<file path="config.mk">
export PLATFORM = ihp-sg13g2
export DESIGN_NAME = fetch_unit
export DESIGN_NICKNAME = d
export VERILOG_FILES = /design/src/rtl/fetch_unit.sv
export SDC_FILE = /design/constraint.sdc
export NUM_CORES = 1
export LEC_CHECK = 0
export BUFFER_PORTS_ARGS = -buffer_cell sg13g2_buf_4
export CAP_MARGIN = 30
export CORE_MARGIN = 20
export CORE_UTILIZATION = 56
export DETAILED_ROUTE_END_ITERATION = 7
export GPL_ROUTABILITY_DRIVEN = 1
export PLACE_DENSITY_LB_ADDON = 0.12
export SYNTH_ARGS = -nofsm -noshare
export SYNTH_HDL_FRONTEND = slang
export SYNTH_SLANG_ARGS = --single-unit
</file>
<file path="constraint.sdc">
create_clock -name clk -period 3.2 [get_ports clk]
set_input_delay 0.16 -clock clk [delete_from_list [all_inputs] [get_ports clk]]
set_output_delay 0.16 -clock clk [all_outputs]
set_load 0.01 [all_outputs]
</file>
<file path="src/rtl/fetch_unit.sv">
// Program counter and IF/ID pipeline register for the MIPS core front end.
// Fetches from instruction memory and handles redirects, stalls, SYSCALL halt and bad-PC faults.
module fetch_unit #(
  parameter logic [31:0] RESET_PC   = 32'h0040_0000,
  parameter int unsigned TEXT_WORDS = 4096,
  parameter logic [31:0] HALT_INSTR = 32'h0000_000C
) (
  input  logic        clk,
  input  logic        rst_n,
  input  logic        init_mode,
  input  logic        stall,
  input  logic        redirect_valid,
  input  logic [31:0] redirect_target,
  output logic [31:0] imem_addr,
  input  logic [31:0] imem_instr,
  output logic        if_id_valid,
  output logic [31:0] if_id_instr,
  output logic [31:0] if_id_pc4,
  output logic        halted,
  output logic        fetch_fault,
  output logic [1:0]  state_dbg
);

  typedef enum logic [1:0] {
    S_IDLE   = 2'd0,
    S_RUN    = 2'd1,
    S_HALTED = 2'd2,
    S_FAULT  = 2'd3
  } state_t;

  // 33-bit end bound so a text segment ending at 4 GiB does not wrap.
  localparam logic [32:0] TEXT_END = {1'b0, RESET_PC} + (33'(TEXT_WORDS) * 33'd4);

  state_t      state, state_n;
  logic [31:0] pc, pc_n;
  logic        valid_n;
  logic [31:0] instr_n;
  logic [31:0] pc4_n;
  logic        halted_n;
  logic        fault_n;
  logic [31:0] pc_plus4;
  logic        pc_bad;

  assign imem_addr = pc;
  assign state_dbg = state;
  assign pc_plus4  = pc + 32'd4;
  assign pc_bad    = (pc[1:0] != 2'b00) || (pc < RESET_PC) || ({1'b0, pc} >= TEXT_END);

  always_ff @(posedge clk or negedge rst_n) begin
    if (!rst_n) begin
      state       <= S_IDLE;
      pc          <= RESET_PC;
      if_id_valid <= 1'b0;
      if_id_instr <= 32'h0;
      if_id_pc4   <= 32'h0;
      halted      <= 1'b0;
      fetch_fault <= 1'b0;
    end else begin
      state       <= state_n;
      pc          <= pc_n;
      if_id_valid <= valid_n;
      if_id_instr <= instr_n;
      if_id_pc4   <= pc4_n;
      halted      <= halted_n;
      fetch_fault <= fault_n;
    end
  end

  // redirect_valid is a one-cycle strobe with no back-pressure: in RUN it is always
  // taken that edge and overrides stall; stall only freezes pc and IF/ID.
  always_comb begin
    state_n  = state;
    pc_n     = pc;
    valid_n  = if_id_valid;
    instr_n  = if_id_instr;
    pc4_n    = if_id_pc4;
    halted_n = halted;
    fault_n  = fetch_fault;

    if (init_mode) begin
      state_n  = S_IDLE;
      pc_n     = RESET_PC;
      valid_n  = 1'b0;
      instr_n  = 32'h0;
      pc4_n    = 32'h0;
      halted_n = 1'b0;
      fault_n  = 1'b0;
    end else begin
      case (state)
        S_IDLE: state_n = S_RUN;
        S_RUN: begin
          if (redirect_valid) begin
            pc_n    = redirect_target;
            valid_n = 1'b0;
            instr_n = 32'h0;
          end else if (pc_bad) begin
            state_n = S_FAULT;
            fault_n = 1'b1;
            valid_n = 1'b0;
            instr_n = 32'h0;
          end else if (!stall) begin
            valid_n = 1'b1;
            instr_n = imem_instr;
            pc4_n   = pc_plus4;
            pc_n    = pc_plus4;
            if (imem_instr == HALT_INSTR) begin
              state_n  = S_HALTED;
              halted_n = 1'b1;
            end
          end
        end
        S_HALTED: begin
          if (!stall) begin
            valid_n = 1'b0;
            instr_n = 32'h0;
          end
        end
        S_FAULT: begin
          valid_n = 1'b0;
          instr_n = 32'h0;
        end
        default: state_n = S_IDLE;
      endcase
    end
  end

endmodule

</file>
==> results of run 1 <==
==> kinds of logic after synthesis <==
group	after synthesis	share of synthesized area
AO/OA/AOI/OAI	110	0.125
flip-flops	101	0.568
buffers and inverters	81	0.0821
AND/OR/NAND/NOR	199	0.205
XOR/XNOR	12	0.0200
==> cell type report <==
type,instances,area [µm²]
fillers,549,2740
multi-input cells,321,3050
flip-flops and latches,101,4950
inverters,46,250
clock inverters,11,59.9
repair buffers,265,3590
clock buffers,17,392
==> worst max-delay path, cell delays in order (launching register included) <==
cell	delay (ns)
dfrbpq_1	0.22
nor4_2	0.19
nand3_1	0.32
nor3_2	0.29
buf_1	0.17
buf_1	0.18
buf_1	0.16
buf_1	0.18
nand2_1	0.11
o21ai_1	0.07
==> registers in the layout (all words and copies together), names as in the netlist <==
register     cells
if_id_instr     32
halted           1
fetch_fault      1
state_dbg        2
if_id_valid      1
imem_addr       32
if_id_pc4       32
==> Yosys cell counts (8+ instances only) <==
cell	n
a21o_1	14
a21oi_1	11
a22oi_1	10
and2_1	36
buf_1	8
buf_2	16
dfrbpq_1	101
inv_1	46
nand2_1	79
nand3_1	8
nor2_1	17
nor2b_1	8
nor3_1	8
nor4_1	10
o21ai_1	71
xnor2_1	9
==> power by group through the flow <==
stage	sequential [mW]	combinational (mW)	clock (mW)
final	1.78	0.287	0.702
after global routing	1.78	0.311	0.756
after CTS	1.78	0.282	0.713
after detailed placement	1.80	0.245	0
after global placement	1.80	0.240	0
after floorplan	1.80	0.120	0
==> layer usage <==
layer   vias to the layer above  track usage  part of all wire
Metal1                     2254            -                 -
Metal2                     2034        0.281              0.52
Metal3                      168        0.162              0.43
Metal4                        0      0.00680             0.047
Metal5                        -            0                 0
==> final timing paths <==
kind	slack, ns	startpoint	to
min in group asynchronous	0.20	rst_n	if_id_pc4[11]
worst max register to register	1.18	imem_addr[29]	if_id_instr[11]
worst min register to register	0.28	if_id_pc4[17]	if_id_pc4[17]
worst min-delay path	0.008	imem_instr[24]	if_id_instr[24]
max in group asynchronous	2.39	rst_n	if_id_instr[4]
worst max-delay path	1.18	imem_addr[29]	if_id_instr[11]
==> what timing repair did <==
item                                    4_1_cts  5_1_grt
endpoints found under the hold margin        47        2
hold buffers                                 47        2
endpoints found under the setup margin        0        0
resized for setup                             0        0
==> impl_results.md, run 1 <==
* Outcome: finished with violations
* Failing checks: fanout limit
* CTS tree: built
* Max Slew Vio Count at 0
* Tmin final at 2.02 ns
* Final setup skew at 0.00620 ns
* Root Driver: buf_4
* Post-synthesis register bit count at 101
* Synth Instances at 503
* Row count at 32
* Core Util, Final at 0.818
* Port bufs at 169
* Switching share of power at 0.173
* Mapped Nets at 572
* Syn avg cell area at 17.3 µm²
* Area of placed instances at 0.0110 mm²
* HPWL Detailed at 16.2 mm
* Sequential power share at 0.643
* Leak at 290 nW
* Crit. End Element: flip-flop
* Synth Cell Area at 0.00871 mm²
* WHS Path Cells at 3
* Drt drc at 0
* RSZ-0062 raised after global routing: no
* Critical Path RT at 3.39 ns
* Clk buf depth at 2
* Area growth syn-to-layout at 41.1%
* PD cells at 225 mW/mm²
* Drt first-iter violations at 265
* Most frequent cells in the layout: buf_4 (170), dfrbpq_1 (101), nand2_1 (79)
* CTS Buf Count at 17
* Routed length on Metal3 at 9.34 mm
* CP Max Fanout at 8
* Number of distinct library cells after synthesis at 32
* # clock sinks at 101
* Comb pwr share at 0.104
* GR Util All Layers at 0.109
* Post-route cell area at 0.0123 mm²
* WL per Instance at 28.2 µm
* Dpl cells at 684
* First-pass GRT wire length at 32.9 mm
* Die area at 0.0271 mm²
* CP arrival at 2.21 ns
* Max-fanout violation count at 1
* Top-area cell type share of the netlist area at 0.568
* Via count at 4456
* Top post-synthesis cells by area: dfrbpq_1 (57%), o21ai_1 (7.4%), nand2_1 (6.6%)
* Initial core utilization at 0.579
* Clock network fraction of total power at 0.254
* Switch Pwr at 0.479 mW
* Sequential area share after synthesis at 0.568
* WL Metal2 at 11.1 mm
* H-tree depth at 4
* Routed Wire Length at 21.5 mm
* Overall power after layout at 2.77 mW
* TritonRoute pass-1 iters at 4
* Setup slack after layout at 1.18 ns
* Die height at 165 µm
* Setup TNS at 0 ns
* Warnings, synthesis at 1
* Fin nets at 821
* Hold Slack at 0.00833 ns
* Tcrit/Tclk final at 0.631
* Startpoint types: flip-flop
* Leading area contributor after synthesis: dfrbpq_1
* Number of top-level pins at 170
* MaxCap Viol Count at 0
* Slew @ Worst Pin at 0.634 ns
* Initial antenna violation count at 0
* Post-route insts no fill at 761
* Peak supply drop at 0.00302 V
* Most common cell after layout, fill and taps aside: buf_4
* Die width at 165 µm
* Core area at 0.0150 mm²
* Gp weighted congestion at 0.565
* Total gr overflow at 0
* Clock Pin Slew Worst Setup and Hold Paths at 0.04 ns
* Min-delay worst type: input port to flip-flop
* Setup bufs post-CTS at 0
* # setup viols final at 0
* DRT antenna net count at 0
* Ys flop type: dfrbpq_1
* Max-slew headroom at 0.747
* Fmax at 495 MHz
* DR vias/cell at 5.86
* Metal4 routed WL at 1.01 mm
* Largest net degree at the start of global routing at 17
* Number of global-route vias before repair at 4592
* Clk Latency, worst-skew pair at 0.34 ns
* TAP cells at 0
* Dpl ws at 1.28 ns
* Internal power at 2.29 mW
* Register-to-Register Path Depth at 9
* Layout cell share with drive strength beyond 1 at 0.258
* Final Hold Viols at 0
* Antenna Cells at 0
* Critical path type: flip-flop to flip-flop
No activity file was read; power rests on OpenSTA's default activity.
==> run 2: changes to the inputs <==
--- a/config.mk
+++ b/config.mk
@@ -8,7 +8,7 @@
 export BUFFER_PORTS_ARGS = -buffer_cell sg13g2_buf_4
 export CAP_MARGIN = 30
 export CORE_MARGIN = 20
-export CORE_UTILIZATION = 56
+export CORE_UTILIZATION = 47
 export DETAILED_ROUTE_END_ITERATION = 7
 export GPL_ROUTABILITY_DRIVEN = 1
 export PLACE_DENSITY_LB_ADDON = 0.12
==> constraint.sdc (replaced) <==
create_clock -name clk -period 1.76 [get_ports clk]
set_input_delay 0.088 -clock clk [delete_from_list [all_inputs] [get_ports clk]]
set_output_delay 0.088 -clock clk [all_outputs]
set_load 0.01 [all_outputs]
==> run 2 against run 1 <==
The flow still finishes with violations (fanout limit); global-route usage down 1.6 points; fmax up 30%; die area up 14%; flip-flop and latch count unchanged; sequential power up 82%; wire length down 2.2%; clock skew about the same; critical endpoint is now imem_addr[10].
==> impl_results.md, run 2 (same netlist as run 1, synthesis figures left out) <==
* Outcome: finished with violations
* Failing checks: fanout limit
* Hold Slack at 0.0167 ns
* Worst path max stage delay at 0.25 ns
* Slew @ Worst Pin at 0.387 ns
* Routed Wire Length at 21.0 mm
* Hold_buf cts at 64
* Antenna Cells at 0
* Fin nets at 852
* Die width at 176 µm
* Max-slew headroom at 0.845
* Drt drc at 0
* WL Metal2 at 11.3 mm
* WL per Instance at 26.5 µm
* Die area at 0.0310 mm²
* Tmin final at 1.55 ns
* Layout cell share with drive strength beyond 1 at 0.253
* Number of top-level pins at 170
* Most frequent cells in the layout: buf_4 (170), dfrbpq_1 (101), nand2_1 (79)
* RSZ-0062 raised after global routing: no
* DRT antenna net count at 0
* Critical path's slowest cell: o21ai_1
* Max Slew Vio Count at 0
* # clock sinks at 101
* Largest net degree at the start of global routing at 17
* Row count at 35
* Number of global-route vias before repair at 4718
* Critical Path RT at 1.98 ns
* Core Util, Final at 0.705
* Metal4 routed WL at 420 µm
* MaxCap Viol Count at 0
* Switch Pwr at 0.870 mW
* Leak at 446 nW
* Clk Latency, worst-skew pair at 0.34 ns
* CTS-repair resized insts at 0
* HPWL Detailed at 16.3 mm
* Final Hold Viols at 0
* Root Driver: buf_4
* TritonRoute pass-1 iters at 4
* Switching share of power at 0.172
* CP arrival at 1.77 ns
* Final setup skew at 0.00580 ns
* GR Util All Layers at 0.0931
* Drt first-iter violations at 162
* Number of fillers in the final layout at 805
* Total gr overflow at 0
* Fmax at 646 MHz
* Via count at 4437
* Initial antenna violation count at 0
* Sequential power share at 0.640
* Clock Pin Slew Worst Setup and Hold Paths at 0.04 ns
* Sum of buffers and inverters on the critical path at 3
* Internal power at 4.19 mW
* Comb pwr share at 0.108
* Startpoint types: flip-flop
* Core area at 0.0180 mm²
* First-pass GRT wire length at 32.8 mm
* CP cell instances: nor4_2 > nand3_1 > buf_1 > o21ai_1 > buf_1 > buf_1 > a22oi_1 > nand2_1
* Post-route insts no fill at 792
* Peak supply drop at 0.00656 V
* Area growth syn-to-layout at 45.3%
* Max-fanout violation count at 1
* Port bufs at 169
* DR vias/cell at 5.60
* Routed length on Metal3 at 9.30 mm
* # setup viols final at 0
* Crit. End Element: flip-flop
* Cell mode on critical path: buf_1
* Setup bufs post-CTS at 0
* Area of the multi-input gates at 0.00305 mm²
* CTS Buf Count at 17
* H-tree depth at 4
* Critical path type: flip-flop to flip-flop
* Tcrit/Tclk final at 0.880
* Kind of cell adding the most delay to the critical path: buffers and inverters
* Clk buf depth at 2
* Most common cell after layout, fill and taps aside: buf_4
* Clock network fraction of total power at 0.253
* Gp weighted congestion at 0.583
* Min-delay worst type: input port to flip-flop
* Setup TNS at 0 ns
* PD cells at 399 mW/mm²
* Initial core utilization at 0.485
* CTS tree: built
* TAP cells at 0
* Die height at 176 µm
* CP Max Fanout at 8
* Dpl cells at 700
* Register Area at 0.00495 mm²
==> run 2: changes by cell type in the layout (fill, tap and decap cells not counted) <==
cell	delta
buf_2	+4
dlygate4sd3_1	+15
buf_1	+12
==> run 2: worst reg2reg max path, stage delays in order (launching register included) <==
cell      delay [ns]
dfrbpq_1        0.21
nor4_2          0.19
nand3_1         0.17
buf_1           0.15
o21ai_1         0.25
buf_1           0.24
buf_1           0.13
a22oi_1         0.06
nand2_1         0.05
==> run 2: power by group through the flow <==
stage	clock, mW	sequential [mW]	combinational [mW]
final	1.28	3.24	0.545
after global placement	0	3.27	0.449
after global routing	1.39	3.24	0.596
after CTS	1.31	3.23	0.548
after floorplan	0	3.27	0.219
after detailed placement	0	3.27	0.455
==> run 2: path summary, 6_finish.rpt <==
| check | slack [ns] | cells past startpoint | to | from |
|---|---|---|---|---|
| worst max-delay path | 0.21 | 8 | imem_addr[10] | imem_addr[18] |
| worst min-delay path | 0.02 | 5 | imem_addr[2] | redirect_target[2] |
| worst max register to register | 0.21 | 8 | imem_addr[10] | imem_addr[18] |
| worst min register to register | 0.28 | 1 | if_id_pc4[27] | if_id_pc4[27] |
| max in group asynchronous | 0.85 | 4 | if_id_instr[10] | rst_n |
| min in group asynchronous | 0.34 | 2 | imem_addr[15] | rst_n |
==> run 2: final cells by class <==
cell class | count | area share
Clock inverter | 11 | 0.00473
Timing Repair Buffer | 296 | 0.313
Clock buffer | 17 | 0.0309
Multi-Input combinational cell | 321 | 0.241
Sequential cell | 101 | 0.391
Inverter | 46 | 0.0198
==> run 2: metrics by stage <==
step / power (mW) / cell area, µm² / setup slack, ns
floorplan: 3.49 / 8710 / 0.579
CTS: 5.10 / 12700 / 0.203
detailed placement: 3.73 / 11200 / 0.214
global route: 5.22 / 12700 / 0.0503
finish: 5.06 / 12700 / 0.211
global placement: 3.72 / 11200 / 0.297
==> run 2: routing by layer <==
layer | vias to the layer above | track usage | part of all wire
Metal5 | - | 0 | 0
Metal4 | 0 | 0.000147 | 0.020
Metal3 | 101 | 0.143 | 0.44
Metal2 | 2019 | 0.241 | 0.54
Metal1 | 2317 | - | -
==> run 3: changes to the inputs <==
--- a/config.mk
+++ b/config.mk
@@ -5,7 +5,7 @@
 export SDC_FILE = /design/constraint.sdc
 export NUM_CORES = 1
 export LEC_CHECK = 0
-export BUFFER_PORTS_ARGS = -buffer_cell sg13g2_buf_4
+export BUFFER_PORTS_ARGS = -buffer_cell sg13g2_buf_2
 export CAP_MARGIN = 30
 export CORE_MARGIN = 20
 export CORE_UTILIZATION = 47
==> run 3 against run 2 <==
The run still ends with fanout limit unresolved; via count down 2.5%; clock skew about the same; register-to-register slack about the same; total power down 1.3%; global-route usage down 0.064 points; die area unchanged; largest cell class unchanged; largest power group unchanged.
==> impl_results.md, run 3 (same netlist as run 1, synthesis figures left out) <==
* Initial core utilization at 0.485
* Gp weighted congestion at 0.575
* Switching share of power at 0.174
* Max-slew headroom at 0.858
* TAP cells at 0
* Clk buf depth at 2
* Final Hold Viols at 0
* Die width at 176 µm
* Fmax at 644 MHz
* Critical path type: flip-flop to flip-flop
* CP arrival at 1.76 ns
* # clock sinks at 101
* Metal4 routed WL at 483 µm
* Internal power at 4.12 mW
* Clk Latency, worst-skew pair at 0.34 ns
* Metal4 Use GR at 0
* RSZ-0062 raised after global routing: no
* Tcrit/Tclk final at 0.882
* Drt first-iter violations at 180
* Max-fanout violation count at 1
* CP Max Fanout at 8
* First-pass GRT wire length at 32.4 mm
* Layout cell share with drive strength beyond 1 at 0.256
* Leak at 476 nW
* CTS tree: built
* Number of global-route vias before repair at 4625
* Kind of cell adding the most delay to the critical path: simple AND/OR/NAND/NOR gates
* Setup TNS at 0 ns
* Via count at 4325
* Slew @ Worst Pin at 0.356 ns
* Routed length on Metal3 at 9.34 mm
* Switch Pwr at 0.870 mW
* Post-route insts no fill at 784
* Root Driver: buf_4
* Fin nets at 844
* CTS Buf Count at 17
* Min-delay worst type: input port to flip-flop
* Startpoint types: flip-flop
* TritonRoute pass-1 iters at 4
* Peak supply drop at 0.00852 V
* Routed Wire Length at 21.0 mm
* CP cell instances: nor4_2 > nand3_1 > buf_1 > nor3_2 > buf_2 > buf_2 > buf_1 > nand2_1 > o21ai_1
* Reg-to-reg setup timing slack at 0.21 ns
* Outcome: finished with violations
* Number of top-level pins at 170
* Worst path max stage delay at 0.20 ns
* Grt Metal2 use at 0.237
* Max Slew Vio Count at 0
* Total gr overflow at 0
* Grt Metal3 use at 0.144
* Clock network fraction of total power at 0.257
* Critical Path RT at 1.97 ns
* Register-to-Register Path Depth at 9
* RR Startpoint: imem_addr[18]
* Comb pwr share at 0.096
* Worst Hold Endpoint: imem_addr[2]
* WL per Instance at 26.8 µm
* Largest net degree at the start of global routing at 17
* Dpl cells at 695
* Drt drc at 0
* Antenna Cells at 0
* Final setup skew at 0.00577 ns
* Die height at 176 µm
* Initial antenna violation count at 0
* WHS Path Cells at 5
* Sequential power share at 0.647
* Core area at 0.0180 mm²
* Most frequent cells in the layout: buf_2 (173), dfrbpq_1 (101), nand2_1 (79)
* Sum of buffers and inverters on the critical path at 4
* Tmin final at 1.55 ns
* Clock Pin Slew Worst Setup and Hold Paths at 0.04 ns
* Row count at 35
* GR Util All Layers at 0.0924
* Number of fillers in the final layout at 905
* Area growth syn-to-layout at 33.9%
* Crit. End Element: flip-flop
* Die area at 0.0310 mm²
* DRT antenna net count at 0
* Worst r2r dst: if_id_instr[10]
* MaxCap Viol Count at 0
* Failing checks: fanout limit
* Setup bufs post-CTS at 0
* WL Metal2 at 11.1 mm
* Hold_sp: redirect_target[2]
* Busiest grt layer: Metal2
* Port bufs at 169
* HPWL Detailed at 16.0 mm
* Most common cell after layout, fill and taps aside: buf_2
* Critical path's slowest cell: dfrbpq_1
* H-tree depth at 4
* PD cells at 428 mW/mm²
* DR vias/cell at 5.52
* # setup viols final at 0
## run 3: cell count changes in the layout (fill, tap and decap cells not counted)
cell,previous run,this run
buf_2,4,173
buf_1,59,53
dlygate4sd3_1,64,61
buf_4,170,2
## run 3: worst max-delay path by stage
| stage | startpoint | end | slack [ns] | cells after the start |
|---|---|---|---|---|
| 5_1_grt | imem_addr[19] | if_id_instr[4] | 0.01 | 9 |
| 3_5_place_dp | imem_addr[18] | if_id_instr[10] | 0.12 | 9 |
| 3_3_place_gp | imem_addr[18] | imem_addr[6] | 0.28 | 8 |
| 4_1_cts | imem_addr[18] | if_id_instr[10] | 0.10 | 9 |
| 2_1_floorplan | imem_addr[29] | if_id_instr[0] | 0.58 | 8 |
| 6_report | imem_addr[18] | if_id_instr[10] | 0.21 | 9 |
## run 3: tightest hold or removal path: stages
cell	delay (ns)
buf_2	0.06
nand2_1	0.04
o21ai_1	0.05
nand3_1	0.05
o21ai_1	0.04
## run 3: repair_timing
item	4_1_cts	5_1_grt
gates resized for setup	0	1
hold buffers	60	1
setup endpoints to repair	0	8
endpoints found under the hold margin	60	1
## run 3: power by group through the flow
stage	sequential (mW)	combinational (mW)	clock [mW]
floorplan	3.27	0.219	0
global placement	3.26	0.390	0
global route	3.24	0.526	1.39
finish	3.23	0.480	1.28
CTS	3.23	0.478	1.32
detailed placement	3.27	0.396	0
## run 3: metrics by stage
| stage | setup WS [ns] | utilization | cell area [µm²] | hold slack, ns | power [mW] |
|---|---|---|---|---|---|
| 3_3_place_gp | 0.282 | 0.568 | 10200 | 0.255 | 3.65 |
| 3_5_place_dp | 0.117 | 0.568 | 10200 | 0.260 | 3.66 |
| 6_report | 0.208 | 0.649 | 11700 | 0.0197 | 4.99 |
| 2_1_floorplan | 0.579 | - | 8710 | 0.184 | 3.49 |
| 4_1_cts | 0.103 | 0.648 | 11600 | 0.000101 | 5.03 |
| 5_1_grt | 0.0102 | 0.649 | 11700 | 0.0171 | 5.15 |
## run 3: layout make-up
cell class,instances,area (µm²),area share
multi-input cells,321,3050,0.261
clock buffers,17,392,0.0336
repair buffers,288,2960,0.254
clock inverters,11,59.9,0.00513
flip-flops and latches,101,4950,0.424
inverters,46,250,0.0215
## run 3: metal layers
metal	share of wire	vias to the layer above
Metal5	0	-
Metal4	0.023	0
Metal3	0.45	72
Metal2	0.53	1947
Metal1	-	2306
